<file path="src/rtl/picorv_hpdc_pkg.sv">
// Shared types and constants for the picorv32 <-> HPDcache requester-0 adapter.
// Cache request/response types mirror the fields of hpdcache_typedef.svh used by the adapter.
package picorv_hpdc_pkg;

  localparam int unsigned TID_WIDTH        = 4;
  localparam int unsigned TAG_WIDTH        = 20;
  localparam int unsigned REQ_OFFSET_WIDTH = 12;

  localparam logic [31:0] PHYS_MEM_LIMIT_DEF = 32'h0002_0000;
  localparam logic [31:0] TIMEOUT_DATA       = 32'hDEAD_BEEF;

  typedef enum logic [1:0] {
    IDLE = 2'd0,
    REQ  = 2'd1,
    RESP = 2'd2,
    ACK  = 2'd3
  } adapter_state_e;

  typedef enum logic [3:0] {
    HPDCACHE_REQ_LOAD  = 4'h0,
    HPDCACHE_REQ_STORE = 4'h1
  } hpdcache_req_op_t;

  typedef enum logic [2:0] {
    HPDCACHE_WR_POLICY_AUTO = 3'b001,
    HPDCACHE_WR_POLICY_WB   = 3'b010,
    HPDCACHE_WR_POLICY_WT   = 3'b100
  } hpdcache_wr_policy_hint_t;

  typedef logic [TAG_WIDTH-1:0] hpdcache_tag_t;

  typedef struct packed {
    logic                     uncacheable;
    logic                     io;
    hpdcache_wr_policy_hint_t wr_policy_hint;
  } hpdcache_pma_t;

  typedef struct packed {
    logic [REQ_OFFSET_WIDTH-1:0] addr_offset;
    logic [31:0]                 wdata;
    hpdcache_req_op_t            op;
    logic [3:0]                  be;
    logic [2:0]                  size;
    logic [2:0]                  sid;
    logic [TID_WIDTH-1:0]        tid;
    logic                        need_rsp;
    logic                        phys_indexed;
    hpdcache_tag_t               addr_tag;
    hpdcache_pma_t               pma;
  } hpdcache_req_t;

  typedef struct packed {
    logic [31:0]          rdata;
    logic [TID_WIDTH-1:0] tid;
    logic                 error;
  } hpdcache_rsp_t;

  function automatic hpdcache_req_op_t op_from_wstrb(input logic [3:0] wstrb);
    if (|wstrb) begin
      return HPDCACHE_REQ_STORE;
    end else begin
      return HPDCACHE_REQ_LOAD;
    end
  endfunction

endpackage

</file>
<file path="src/rtl/picorv_hpdc_adapter_if.sv">
// Requester-0 port of hpdcache_wrapper: request handshake, physical tag and response.
interface picorv_hpdc_adapter_if;
  import picorv_hpdc_pkg::*;

  logic          core_req_valid;
  logic          core_req_ready;
  hpdcache_req_t core_req;
  logic          core_req_abort;
  hpdcache_tag_t core_req_tag;
  logic          core_rsp_valid;
  hpdcache_rsp_t core_rsp;

  modport master (
    output core_req_valid, core_req, core_req_abort, core_req_tag,
    input  core_req_ready, core_rsp_valid, core_rsp
  );

  modport slave (
    input  core_req_valid, core_req, core_req_abort, core_req_tag,
    output core_req_ready, core_rsp_valid, core_rsp
  );
endinterface

</file>
<file path="src/rtl/picorv_hpdc_adapter.sv">
// Bridges the picorv32 native memory port onto HPDcache requester 0 (IDLE->REQ->RESP->ACK).
// Optional RESP watchdog enabled by defining PICORV_HPDC_TIMEOUT_EN.
module picorv_hpdc_adapter
  import picorv_hpdc_pkg::*;
#(
  parameter logic [31:0] PhysMemLimit  = PHYS_MEM_LIMIT_DEF,
`ifdef PICORV_HPDC_TIMEOUT_EN
  parameter int unsigned TimeoutCycles = 1024,
`endif
  parameter int unsigned TidWidth      = TID_WIDTH
) (
  input  logic                         clk_i,
  input  logic                         rst_ni,
  input  logic                         mem_valid_i,
  input  logic [31:0]                  mem_addr_i,
  input  logic [31:0]                  mem_wdata_i,
  input  logic [3:0]                   mem_wstrb_i,
  output logic                         mem_ready_o,
  output logic [31:0]                  mem_rdata_o,
  picorv_hpdc_adapter_if.master        hpdc,
  output logic                         err_o
);

  adapter_state_e      r_state;
  adapter_state_e      w_state_nxt;
  logic [31:0]         r_addr;
  logic [31:0]         r_wdata;
  logic [3:0]          r_wstrb;
  logic [TidWidth-1:0] r_tid;
  logic [31:0]         r_rdata;
  logic                r_err;
  logic                r_req_valid;
  logic                r_mem_ready;
  logic                w_rsp_hit;
  logic                w_timeout;
  hpdcache_req_t       w_req;

  assign w_rsp_hit = (r_state == RESP) && hpdc.core_rsp_valid &&
                     (TidWidth'(hpdc.core_rsp.tid) == r_tid);

`ifdef PICORV_HPDC_TIMEOUT_EN
  localparam int unsigned TmoW = $clog2(TimeoutCycles);
  logic [TmoW-1:0] r_tmo_cnt;

  // Watchdog: cleared while the request is outstanding, counts RESP cycles.
  always_ff @(posedge clk_i or negedge rst_ni) begin
    if (!rst_ni) begin
      r_tmo_cnt <= '0;
    end else if (r_state == REQ) begin
      r_tmo_cnt <= '0;
    end else if (r_state == RESP) begin
      r_tmo_cnt <= r_tmo_cnt + {{(TmoW-1){1'b0}}, 1'b1};
    end
  end

  assign w_timeout = (r_state == RESP) && (r_tmo_cnt == TmoW'(TimeoutCycles - 1));
`else
  assign w_timeout = 1'b0;
`endif

  // Next-state decode.
  always_comb begin
    w_state_nxt = r_state;
    case (r_state)
      IDLE: begin
        if (mem_valid_i) w_state_nxt = REQ;
        else             w_state_nxt = IDLE;
      end
      REQ: begin
        if (hpdc.core_req_ready) w_state_nxt = RESP;
        else                     w_state_nxt = REQ;
      end
      RESP: begin
        if (w_rsp_hit || w_timeout) w_state_nxt = ACK;
        else                        w_state_nxt = RESP;
      end
      ACK:     w_state_nxt = IDLE;
      default: w_state_nxt = IDLE;
    endcase
  end

  // State, latched CPU access, response data, sticky error and rolling tid.
  always_ff @(posedge clk_i or negedge rst_ni) begin
    if (!rst_ni) begin
      r_state     <= IDLE;
      r_addr      <= 32'h0000_0000;
      r_wdata     <= 32'h0000_0000;
      r_wstrb     <= 4'b0000;
      r_tid       <= '0;
      r_rdata     <= 32'h0000_0000;
      r_err       <= 1'b0;
      r_req_valid <= 1'b0;
      r_mem_ready <= 1'b0;
    end else begin
      r_state     <= w_state_nxt;
      r_req_valid <= (w_state_nxt == REQ);
      r_mem_ready <= (w_state_nxt == ACK);
      if ((r_state == IDLE) && mem_valid_i) begin
        r_addr  <= mem_addr_i;
        r_wdata <= mem_wdata_i;
        r_wstrb <= mem_wstrb_i;
      end
      // A matching response wins over a watchdog expiry in the same cycle.
      if (w_rsp_hit) begin
        if (hpdc.core_rsp.error) begin
          r_rdata <= 32'h0000_0000;
          r_err   <= 1'b1;
        end else if (r_wstrb == 4'b0000) begin
          r_rdata <= hpdc.core_rsp.rdata;
        end
      end else if (w_timeout) begin
        r_rdata <= TIMEOUT_DATA;
        r_err   <= 1'b1;
      end
      if (r_state == ACK) begin
        r_tid <= r_tid + {{(TidWidth-1){1'b0}}, 1'b1};
      end
    end
  end

  // Request payload built purely from latched registers, so it cannot move mid-handshake.
  always_comb begin
    w_req                    = '0;
    w_req.addr_offset        = r_addr[REQ_OFFSET_WIDTH-1:0];
    w_req.wdata              = r_wdata;
    w_req.op                 = op_from_wstrb(r_wstrb);
    w_req.be                 = r_wstrb;
    w_req.size               = 3'd2;
    w_req.sid                = 3'd0;
    w_req.tid                = TID_WIDTH'(r_tid);
    w_req.need_rsp           = 1'b1;
    w_req.phys_indexed       = 1'b1;
    w_req.addr_tag           = r_addr[31 -: TAG_WIDTH];
    w_req.pma.uncacheable    = (r_addr >= PhysMemLimit);
    w_req.pma.io             = (r_addr >= PhysMemLimit);
    w_req.pma.wr_policy_hint = HPDCACHE_WR_POLICY_WB;
  end

  assign hpdc.core_req_valid = r_req_valid;
  assign hpdc.core_req       = r_req_valid ? w_req : '0;
  assign hpdc.core_req_tag   = r_req_valid ? r_addr[31 -: TAG_WIDTH] : '0;
  assign hpdc.core_req_abort = 1'b0;
  assign mem_ready_o         = r_mem_ready;
  assign mem_rdata_o         = r_rdata;
  assign err_o               = r_err;

endmodule

</file>
<file path="src/flat_wrapper.sv">
// flat-port wrapper written by rule: the top's interface ports become plain ports
module picorv_hpdc_adapter_flat import picorv_hpdc_pkg::*;
#(
  parameter logic [31:0] PhysMemLimit  = PHYS_MEM_LIMIT_DEF,

  parameter int unsigned TidWidth      = TID_WIDTH
)
  (clk_i, rst_ni, mem_valid_i, mem_addr_i, mem_wdata_i, mem_wstrb_i, mem_ready_o, mem_rdata_o, err_o, hpdc_core_req_valid, hpdc_core_req, hpdc_core_req_abort, hpdc_core_req_tag, hpdc_core_req_ready, hpdc_core_rsp_valid, hpdc_core_rsp);
  picorv_hpdc_adapter_if hpdc_i ();
  input  logic clk_i;
  input  logic rst_ni;
  input  logic mem_valid_i;
  input  logic [31:0] mem_addr_i;
  input  logic [31:0] mem_wdata_i;
  input  logic [3:0] mem_wstrb_i;
  output logic mem_ready_o;
  output logic [31:0] mem_rdata_o;
  output logic err_o;
  output wire logic [$bits(hpdc_i.core_req_valid)-1:0] hpdc_core_req_valid;
  output wire logic [$bits(hpdc_i.core_req)-1:0] hpdc_core_req;
  output wire logic [$bits(hpdc_i.core_req_abort)-1:0] hpdc_core_req_abort;
  output wire logic [$bits(hpdc_i.core_req_tag)-1:0] hpdc_core_req_tag;
  input wire logic [$bits(hpdc_i.core_req_ready)-1:0] hpdc_core_req_ready;
  input wire logic [$bits(hpdc_i.core_rsp_valid)-1:0] hpdc_core_rsp_valid;
  input wire logic [$bits(hpdc_i.core_rsp)-1:0] hpdc_core_rsp;
  assign hpdc_core_req_valid = hpdc_i.core_req_valid;
  assign hpdc_core_req = hpdc_i.core_req;
  assign hpdc_core_req_abort = hpdc_i.core_req_abort;
  assign hpdc_core_req_tag = hpdc_i.core_req_tag;
  assign hpdc_i.core_req_ready = hpdc_core_req_ready;
  assign hpdc_i.core_rsp_valid = hpdc_core_rsp_valid;
  assign hpdc_i.core_rsp = hpdc_core_rsp;
  picorv_hpdc_adapter #(.PhysMemLimit(PhysMemLimit), .TidWidth(TidWidth)) u_core (.clk_i(clk_i), .rst_ni(rst_ni), .mem_valid_i(mem_valid_i), .mem_addr_i(mem_addr_i), .mem_wdata_i(mem_wdata_i), .mem_wstrb_i(mem_wstrb_i), .mem_ready_o(mem_ready_o), .mem_rdata_o(mem_rdata_o), .hpdc(hpdc_i), .err_o(err_o));
endmodule
</file>
<file path="config.mk">
export PLATFORM = ihp-sg13g2
export DESIGN_NAME = picorv_hpdc_adapter_flat
export DESIGN_NICKNAME = d
export VERILOG_FILES = /design/src/rtl/picorv_hpdc_pkg.sv /design/src/rtl/picorv_hpdc_adapter_if.sv /design/src/rtl/picorv_hpdc_adapter.sv /design/src/flat_wrapper.sv
export SDC_FILE = /design/constraint.sdc
export NUM_CORES = 1
export LEC_CHECK = 0
export BUFFER_PORTS_ARGS = -buffer_cell sg13g2_buf_4
export CAP_MARGIN = 25
export CORE_MARGIN = 30
export CORE_UTILIZATION = 52
export DETAILED_ROUTE_END_ITERATION = 10
export PLACE_DENSITY_LB_ADDON = 0.15
export SYNTH_ARGS = -nofsm -noshare
export SYNTH_HDL_FRONTEND = slang
export SYNTH_SLANG_ARGS = --single-unit
</file>
<file path="constraint.sdc">
create_clock -name clk_i -period 2.75 [get_ports clk_i]
set_input_delay 0.1375 -clock clk_i [delete_from_list [all_inputs] [get_ports clk_i]]
set_output_delay 0.1375 -clock clk_i [all_outputs]
set_load 0.005 [all_outputs]
</file>
[Word level (Yosys, flattened, before mapping)]
Cells that the tools add are included.
Word-level totals
  bits in registers: 109
  latch bits: 0
  memory bits (writable): 0
  ROM bits: 0
  bits of input ports: 110
  output and inout port bits: 145
  logic and storage cells: 38
  memories: 0
Cells by class
  add/subtract/negate cells: 1
  multiply operators: 0
  div/mod/pow operators: 0
  magnitude comparators: 1
  eq/ne operators: 6
  shifts and indexed selects: 0
  muxes and demuxes: 12
  bitwise logic cells: 0
  reduce and logical (&&, ||, !) cells: 9
Operators with widths (count)
  two-way mux 32 bit: 3
  two-way mux 89 bit: 1
  greater-or-equal comparator 32 x 18 -> 1 bit, second input constant: 1
  two-way mux 20 bit: 1
  one-hot mux 2 bit (4 select lines): 1
  equality test 2 bit, second input constant: 3
  two-way mux 1 bit: 5
  adder 4 x 1 -> 4 bit, second input constant: 1
  equality test 2 x 1 -> 1 bit, second input constant: 2
  equality test 4 bit: 1
  logical NOT 4 bit: 1
  AND reduction 2 bit: 2
  OR reduction 4 bit: 1
  logical AND 1 bit: 3
  logical NOT 2 bit: 1
  two-way mux 2 bit: 1
  nonzero test 2 bit: 1

[Logic depth before layout (Yosys ltp)]
Gate-level depths: netlist (run 1).
  word-level depth: 6
  depth in mapped cells: 6
  mapped depth without buffers: 4

[Least setup slack after synthesis (run 1)]
No wires, ideal clock.
  path kind: register -> register
  start: register u_core.r_tid[1]
  end: register u_core.r_rdata[10] (netlist: u_core.mem_rdata_o[10])
  setup time: 0.118 ns
  arrival time: 0.950 ns
  data required time: 2.632 ns
  slack: 1.682 ns
  stages on the path, launching flop included: 7
  buffers on the path: 2
  period minus slack after synthesis: 1.068 ns
  cells stage by stage: dfrbpq_1 > xnor2_1 > nand4_1 > or4_1 > buf_8 > buf_16 > mux2_1
On the way
  word-level cells in the longest chain between the ends: 3
RTL lines
  from (decl): line picorv_hpdc_adapter.sv:29  | logic [TidWidth-1:0] r_tid;
  from (signal assigned): line picorv_hpdc_adapter.sv:116  | r_tid <= r_tid + {{(TidWidth-1){1'b0}}, 1'b1};
  equality test 4 bit: line picorv_hpdc_adapter.sv:39  | (TidWidth'(hpdc.core_rsp.tid) == r_tid);
  logical AND 1 bit: line picorv_hpdc_adapter.sv:38  | assign w_rsp_hit = (r_state == RESP) && hpdc.core_rsp_valid &&
  AND reduction 2 bit (no source line)
  to (signal assigned): line picorv_hpdc_adapter.sv:109  | r_rdata <= hpdc.core_rsp.rdata;
  to (decl): line picorv_hpdc_adapter.sv:30  | logic [31:0] r_rdata;
No other way between the ends.
A chain may end at the register's enable or synchronous reset.

[Worst setup path after layout (run 1)]
  start: register u_core.r_req_valid (netlist: u_core.hpdc.core_req_valid)
  end: output hpdc_core_req[16]
On the way
  word-level cells in the longest chain between the ends: 1
RTL lines
  from (decl): line picorv_hpdc_adapter.sv:32  | logic r_req_valid;
  from (signal assigned): line picorv_hpdc_adapter.sv:96  | r_req_valid <= (w_state_nxt == REQ);
  two-way mux 89 bit: line picorv_hpdc_adapter.sv:140  | assign hpdc.core_req = r_req_valid ? w_req : '0;
  to (decl): line flat_wrapper.sv:20  | output wire logic [$bits(hpdc_i.core_req)-1:0] hpdc_core_req;
No other way between the ends.

==> impl_metrics.yaml, run 1 <==
status:
  status: "finished, violations left"
  violations: "max-fanout violations"
place:
  gp_congestion: 0.587
  hpwl_um: 19900
  postPlaceCellArea_um2: 12400
  port_buffers: 243
global_routing:
  grt-ovfl-total: 0
  grt_max_degree: 17
  grt_pass1_wl_um: 35700
  grt_pass1_vias: 4237
  grt_usage_pct: 9.05
  grt_antenna_before_repair: 0
synthesis:
  netlist_area_um2: 9100
  ys_warn_count: 1
  ys_types: 25
  synth.area.top_cells: "dfrbpq_1 (59%), mux2_1 (20%), and2_1 (7.3%)"
  yosysSeqAreaShare_pct: 58.7
  ys_ff_latch: 109
  yosysTopAreaCell: "dfrbpq_1"
  syn_area_per_cell_um2: 22.2
  yosysTopAreaCellShare_pct: 58.7
  syn_inst: 409
floorplanning:
  coreArea_um2: 17000
  dieArea_um2: 37000
  die_h_um: 192
  taps: 0
  ios: 255
  row_count: 34
  die_width_um: 192
  initial_core_util_pct: 53.6
routing:
  vias: 3909
  wl_um: 25800
  dr.pass1.iters: 4
  drtIter0Drc: 137
  wl_per_cell_um: 35.0
  ant_nets: 0
  drc_errors: 0
  via_per_inst: 5.30
worst_setup_path:
  rrSetupSlack_ns: 1.24
  cp.depth: 5
  cp_slowest_stage_delay_ns: 0.26
  cp.arrival_ns: 1.43
  end_kind: "output pin"
  path_cells: "buf_1 -> buf_1 -> buf_1 -> and2_1 -> buf_4"
  reg2reg_to: "u_core.r_wdata[26]$_DFFE_PN0P_"
  crit_buf_inv: 4
  reg2reg_from: "u_core.r_state[1]$_DFF_PN0_"
  cp.required_ns: 2.61
  crit_start: "u_core.hpdc.core_req_valid$_DFF_PN0_"
  crit_end: "hpdc_core_req[16]"
  critPathMostFrequentCell: "buf_1"
  critPathLaunchType: "flip-flop"
  path_max_fanout: 8
  worst_path_max_delay_cell: "dfrbpq_1"
  rr_worst_depth: 5
  path_delay_family: "buffers and inverters"
  critical_path_class: "flip-flop to output pin"
layout:
  finalInstanceArea_um2: 14000
  layout-drive-gt1-share_pct: 35.8
  final_common_cell: "buf_4"
  fin_nets: 846
  area_delta_synth_final_pct: 53.6
  antennaDiodeCount: 0
  most-common-layout-cells: "buf_4 (244), dfrbpq_1 (109), mux2_1 (100)"
run:
  maxCapViolations: 0
cts:
  path_clk_slew_ns: 0.04
  clkLatencyLatePin_ns: 0.34
  cts_tree: "done"
  numCtsBuffers: 17
  root_buffer: "buf_4"
  clockBufferDepth: 2
  cts_setup_buffers: 0
  cts_num_sinks: 109
  cts_max_level: 4
sta:
  hold_violations: 0
  finalSetupViolCount: 0
  clock_skew_ns: 0.00533
  clock.fmax_mhz: 638
  final.setup.tns_ns: 0
  slew-limit-headroom_pct: 89.1
  fin_crit_sh_pct: 57.0
  worst_pin_slew_ns: 0.274
  drv_fanout: 1
  final.min_clock_period_ns: 1.57
  rsz0062_at_grt: "no"
  report.final.slew_viol_count: 0
hold_path:
  hp-class: "input port to flip-flop"
power:
  vdd_drop_max_v: 0.00635
  p_leak_nw: 346
  power_density_nw_per_um2: 440
## sequential cells by signal, indices dropped and copies added, names as in the netlist
| name | cells |
|---|---|
| u_core.r_wdata | 32 |
| u_core.r_state | 2 |
| u_core.mem_ready_o | 1 |
| u_core.err_o | 1 |
| u_core.r_tid | 4 |
| u_core.hpdc.core_req_valid | 1 |
| u_core.mem_rdata_o | 32 |
| u_core.r_wstrb | 4 |
| u_core.r_addr | 32 |
## repair_timing
item                      in CTS  in global routing
hold endpoints to repair      67                  5
hold buffers                  67                  3
resized for setup              0                  0
## kinds of logic after synthesis
logic type / count (synthesis) / share of synthesized area (%)
AND/OR/NAND/NOR: 125 / 12.6
flip-flops: 109 / 58.7
multiplexers: 102 / 20.4
buffers and inverters: 63 / 6.78
XOR/XNOR: 8 / 1.28
AO/OA/AOI/OAI: 1 / 0.140
other: 1 / 0.0798
## worst min path at each step
stage | startpoint | end | slack, ns | depth (start not counted)
2_1_floorplan | rst_ni | u_core.err_o$_DFFE_PN0P_ | 0.23 | 0
3_3_place_gp | u_core.err_o$_DFFE_PN0P_ | u_core.err_o$_DFFE_PN0P_ | 0.28 | 1
3_5_place_dp | u_core.err_o$_DFFE_PN0P_ | u_core.err_o$_DFFE_PN0P_ | 0.28 | 1
4_1_cts | mem_wstrb_i[3] | u_core.r_wstrb[3]$_DFFE_PN0P_ | 0.002 | 2
5_1_grt | hpdc_core_req_ready | u_core.hpdc.core_req_valid$_DFF_PN0_ | 0.01 | 3
6_report | hpdc_core_req_ready | u_core.hpdc.core_req_valid$_DFF_PN0_ | 0.04 | 3
## worst register-to-register path, stage by stage, from the launching register on
cell and delay [ns]:
dfrbpq_1 0.24, nor3_2 0.27, buf_1 0.22, buf_1 0.19, buf_1 0.25, mux2_1 0.23
## synthesized netlist by cell type
cell type	n
mux2_1	100
and2_1	73
buf_1	49
nand2_1	2
nor2_1	3
a21o_1	1
or4_1	1
buf_2	3
nor3_2	1
mux2_2	2
xor2_1	2
nor2b_1	34
inv_1	3
dfrbpq_1	109
dlygate4sd2_1	2
buf_8	1
buf_16	3
buf_4	2
nand3_1	1
nor3_1	2
tielo	1
nor4_1	4
or2_1	1
xnor2_1	6
nand4_1	3
## report_power, final
group / internal [mW] / switching, mW / total [mW]
registers: 3.05 / 0.290 / 3.35
clock network: 0.442 / 0.367 / 0.809
logic: 1.29 / 0.699 / 1.99
## area by class of cell
cell class,count,area [um2]
Inverter,3,16.3
Tie cell,11,79.8
Multi-Input combinational cell,236,3130
Fill cell,581,2990
Clock buffer,17,392
Sequential cell,109,5340
Clock inverter,3,16.3
Timing Repair Buffer,358,5000
## layer usage
metal | track usage, % | wire, um | vias up
Metal2 | 24.1 | 14700 | 1831
Metal3 | 13.3 | 10900 | 31
Metal4 | 0 | 148 | 0
Metal5 | 0 | 0 | -
Metal1 | - | - | 2047
## stage by stage
stage               hold slack, ns  std cells  total power [mW]  worst slack, ns  utilization [%]
floorplan                    0.235        419              4.15             1.68                -
global placement             0.276        647              5.21             1.32             73.2
detailed placement           0.281        647              5.25             1.24             73.2
CTS                        0.00191        734              6.12             1.18             82.1
global route                0.0123        737              6.41             1.04             82.4
finish                      0.0374        737              6.15             1.18             82.4
Power figures use the tool's default switching activity.
==> run 2: changes to the inputs <==
- CORE_UTILIZATION: 52 -> 44
- clock period: 2.75 -> 1.3 ns (I/O delays scaled with it)
==> run 2 against run 1 <==
  * The run still ends with max-fanout violations unresolved
  * Routed wire length fell by 1.0%
  * Flip-flop and latch count did not move
  * Clock-buffer cell count did not move
  * Critical path type is now flip-flop to flip-flop
  * Core utilization fell by 10 points
  * Highest routed layer unchanged
  * Non-clock buffer count rose by 18
==> impl_metrics.yaml, run 2 (same netlist as run 1, synthesis figures left out) <==
sta:
  hold_violations: 0
  fin_crit_sh_pct: 92.5
  final.min_clock_period_ns: 1.20
  finalSetupViolCount: 0
  slew-limit-headroom_pct: 90.8
  worst_pin_slew_ns: 0.230
  report.final.slew_viol_count: 0
  clock.fmax_mhz: 831
  clock_skew_ns: 0.00236
  drv_fanout: 1
  rsz0062_at_grt: "no"
  finalWorstSetupSlack_ns: 0.0970
layout:
  layout-drive-gt1-share_pct: 36.8
  fill_cells: 798
  final_cells: 755
  antennaDiodeCount: 0
  fin_util_pct: 72.4
  most-common-layout-cells: "buf_4 (245), dfrbpq_1 (109), mux2_1 (100)"
  fin_nets: 864
  area_delta_synth_final_pct: 59.8
  final_common_cell: "buf_4"
routing:
  drtIter0Drc: 178
  wl_per_cell_um: 33.8
  wl_um: 25500
  ant_nets: 0
  drc_errors: 0
  vias: 3936
  via_per_inst: 5.21
  dr.pass1.iters: 4
worst_setup_path:
  critPathLaunchType: "flip-flop"
  cp.required_ns: 1.48
  cp.arrival_ns: 1.38
  end_kind: "flip-flop"
  critical_path_class: "flip-flop to flip-flop"
  rr_worst_depth: 6
  path_max_fanout: 5
floorplanning:
  die_width_um: 204
  row_count: 37
  dieArea_um2: 41500
  initial_core_util_pct: 45.3
  taps: 0
  die_h_um: 204
  ios: 255
  coreArea_um2: 20100
place:
  port_buffers: 243
  dp_worst_setup_slack_ns: -0.00674
  dp_cells: 663
  gp_congestion: 0.612
  hpwl_um: 20800
power:
  power.total_mw: 14.1
  p_leak_nw: 518
  vdd_drop_max_v: 0.00833
  power_density_nw_per_um2: 967
hold_path:
  hp-class: "input port to flip-flop"
  holdPathStages: 3
cts:
  clockBufferDepth: 2
  numCtsBuffers: 17
  path_clk_slew_ns: 0.03
  cts_num_sinks: 109
  clkLatencyLatePin_ns: 0.29
  root_buffer: "buf_8"
  cts_tree: "done"
  cts_max_level: 4
global_routing:
  grt_antenna_before_repair: 0
  grt_max_degree: 17
  grt_pass1_wl_um: 37000
  grt-ovfl-total: 0
  grt_usage_pct: 8.20
  grt_pass1_vias: 4574
status:
  violations: "max-fanout violations"
  status: "finished, violations left"
run:
  maxCapViolations: 0
-- run 2: cell types whose count changed in the layout (fill, tap and decap cells not counted), sizes merged --
cell  delta
buf     +18
-- run 2: repair_timing --
| item | 4_1_cts | 5_1_grt |
|---|---|---|
| resized for setup | 1 | 1 |
| hold endpoints to repair | 70 | 0 |
| setup buffers | 0 | 2 |
| pin swaps | 0 | 1 |
| setup endpoints to repair | 4 | 25 |
| hold buffers | 70 | 0 |
-- run 2: final cells by class --
cell class	instances	area, um2	share of cell area [%]
Clock buffer	17	749	5.15
Clock inverter	3	16.3	0.112
Inverter	3	16.3	0.112
Multi-Input combinational cell	236	3140	21.6
Sequential cell	109	5340	36.7
Tie cell	11	79.8	0.549
Timing Repair Buffer	376	5190	35.7
-- run 2: worst paths after layout --
check | endpoint | slack, ns | start
hold reg to reg | u_core.err_o$_DFFE_PN0P_ | 0.29 | u_core.err_o$_DFFE_PN0P_
min in group asynchronous | u_core.r_addr[9]$_DFFE_PN0P_ | 0.36 | rst_ni
max in group asynchronous | u_core.r_wdata[23]$_DFFE_PN0P_ | 0.41 | rst_ni
setup / recovery | u_core.mem_rdata_o[1]$_DFFE_PN0P_ | 0.1 | u_core.r_wstrb[2]$_DFFE_PN0P_
setup reg to reg | u_core.mem_rdata_o[1]$_DFFE_PN0P_ | 0.1 | u_core.r_wstrb[2]$_DFFE_PN0P_
hold / removal | u_core.hpdc.core_req_valid$_DFF_PN0_ | 0.02 | hpdc_core_req_ready
-- run 2: critical path, cell delays in order, from the launching register on --
cell	delay, ns
dfrbpq_1	0.19
nor4_2	0.19
nor2_1	0.07
or4_1	0.28
buf_4	0.12
buf_1	0.10
mux2_1	0.14
-- run 2: power breakdown --
part / internal [mW] / switching, mW
registers: 6.47 / 0.546
clock network: 1.85 / 0.922
logic: 2.78 / 1.49
total: 11.1 / 2.96
-- run 2: per-stage QoR --
step	instance area (um2)	hold slack [ns]	TNS (ns)
6_report	14500	0.0182	0
5_1_grt	14500	0.0124	0
4_1_cts	14500	0.00492	0
3_5_place_dp	12600	0.260	-0.0133
3_3_place_gp	12600	0.260	0
2_1_floorplan	9170	0.162	0
-- run 2: layer usage --
| layer | vias up | wire length [um] | global-route usage [%] |
|---|---|---|---|
| Metal2 | 1815 | 13700 | 19.7 |
| Metal3 | 30 | 11600 | 13.6 |
| Metal1 | 2091 | - | - |
| Metal4 | 0 | 265 | 0.168 |
| Metal5 | - | 0 | 0 |
==> run 3: changes to the inputs <==
- clock period: 1.3 -> 1.1 ns (I/O delays scaled with it)
==> run 3 against run 2 <==
  * The run ends with max-fanout violations, negative setup slack unresolved
  * Die area is the same
  * Maximum frequency rose by 2.4%
  * Combinational power grew 30%
  * Setup slack worse by 0.17 ns
  * Total power grew 22%
  * Largest power group unchanged
  * Clock power increased by 18%
==> impl_metrics.yaml, run 3 (same netlist as run 1, synthesis figures left out) <==
sta:
  report.final.slew_viol_count: 0
  rsz0062_at_grt: "yes"
  clock_skew_ns: 0.00254
  finalSetupViolCount: 29
  drv_fanout: 1
  worst_pin_slew_ns: 0.243
  fin_crit_sh_pct: 107
  slew-limit-headroom_pct: 90.3
  final.min_clock_period_ns: 1.17
  hold_violations: 0
  finalWorstSetupSlack_ns: -0.0744
  clock.fmax_mhz: 851
layout:
  area_delta_synth_final_pct: 68.3
  finalInstanceArea_um2: 15300
  fin_util_pct: 76.3
  final_common_cell: "buf_4"
  layout-drive-gt1-share_pct: 40.9
  most-common-layout-cells: "buf_4 (238), dfrbpq_1 (105), mux2_1 (100)"
  fin_nets: 892
  antennaDiodeCount: 0
routing:
  vias: 4065
  dr.pass1.iters: 4
  wl_um: 25800
  drtIter0Drc: 134
  wl_per_cell_um: 32.9
  drc_errors: 0
  via_per_inst: 5.19
  ant_nets: 0
worst_setup_path:
  rr_worst_depth: 7
  rrSetupSlack_ns: -0.07
  path_max_fanout: 5
  critical_path_class: "flip-flop to flip-flop"
  end_kind: "flip-flop"
  cp.required_ns: 1.28
  critPathLaunchType: "flip-flop"
  cp.arrival_ns: 1.35
cts:
  path_clk_slew_ns: 0.03
  numCtsBuffers: 17
  cts_max_level: 4
  clkLatencyLatePin_ns: 0.30
  root_buffer: "buf_8"
  clockBufferDepth: 2
  cts_tree: "done"
  cts_num_sinks: 109
global_routing:
  grt-ovfl-total: 0
  grt_antenna_before_repair: 0
  grt_usage_pct: 8.07
  grt_max_degree: 17
  grt_pass1_vias: 4682
  grt_pass1_wl_um: 36500
place:
  postPlaceCellArea_um2: 12800
  hpwl_um: 20600
  gp_congestion: 0.607
  port_buffers: 243
floorplanning:
  taps: 0
  die_width_um: 204
  initial_core_util_pct: 45.3
  coreArea_um2: 20100
  row_count: 37
  ios: 255
  die_h_um: 204
  dieArea_um2: 41500
status:
  violations: "max-fanout violations, negative setup slack"
  status: "finished, violations left"
hold_path:
  holdPathStages: 3
  hp-class: "input port to flip-flop"
power:
  vdd_drop_max_v: 0.0106
  p_leak_nw: 489
  power_density_nw_per_um2: 1120
run:
  maxCapViolations: 0
==> run 3: cell types whose count changed in the layout (fill, tap and decap cells not counted), moves of 6 or more <==
cell	delta
buf_8	+16
buf_2	+12
buf_4	-7
and2_1	-6
and2_2	+6
buf_16	+6
dlygate4sd3_1	+6
==> run 3: worst paths after layout <==
path,to,startpoint
setup / recovery,u_core.mem_rdata_o[29]$_DFFE_PN0P_,u_core.r_tid[1]$_DFFE_PN0P_
hold / removal,u_core.mem_rdata_o[25]$_DFFE_PN0P_,hpdc_core_rsp[30]
setup reg to reg,u_core.mem_rdata_o[29]$_DFFE_PN0P_,u_core.r_tid[1]$_DFFE_PN0P_
hold reg to reg,u_core.err_o$_DFFE_PN0P_,u_core.err_o$_DFFE_PN0P_
max in group asynchronous,u_core.mem_rdata_o[24]$_DFFE_PN0P_,rst_ni
min in group asynchronous,u_core.r_addr[10]$_DFFE_PN0P_,rst_ni
==> run 3: per-layer routing <==
metal,global-route usage (%),wire length [um],vias to the layer above
Metal1,-,-,2147
Metal2,19.3,13800,1897
Metal3,13.5,11900,21
Metal4,0,106,0
Metal5,0,0,-
==> run 3: layout make-up <==
cell class / instances / area [um2]
tie cells: 11 / 79.8
clock buffers: 17 / 749
clock inverters: 3 / 16.3
fillers: 738 / 4760
multi-input cells: 236 / 3200
flip-flops and latches: 109 / 5350
inverters: 3 / 16.3
repair buffers: 404 / 5910
==> run 3: power by group <==
group	total (mW)	switching, mW	internal [mW]
sequential	8.32	0.654	7.66
combinational	5.56	1.87	3.70
clock	3.28	1.10	2.18
==> run 3: stage by stage <==
stage	hold slack [ns]	worst slack [ns]	TNS [ns]	instances	power [mW]
finish	0.0181	-0.0744	-1.57	783	17.2
detailed placement	0.251	-0.121	-3.01	679	13.4
global route	0.00344	-0.132	-3.66	783	17.9
floorplan	0.152	0.0324	0	419	10.4
global placement	0.250	-0.0755	-1.73	679	13.4
CTS	0.00273	-0.0733	-1.63	777	17.0
==> run 3: critical path, stage by stage, from the launching register on <==
cell and delay (ns):
dfrbpq_1 0.19, xnor2_1 0.09, nand4_1 0.14, or4_1 0.24
buf_8 0.10, buf_1 0.09, buf_8 0.08, mux2_1 0.12
==> run 3: timing repair <==
action / 4_1_cts / 5_1_grt
endpoints found under the hold margin: 75 / 1
pin swaps: 2 / 6
hold buffers: 75 / 1
gates resized for setup: 20 / 35
setup buffers: 3 / 6
endpoints found under the setup margin: 101 / 78
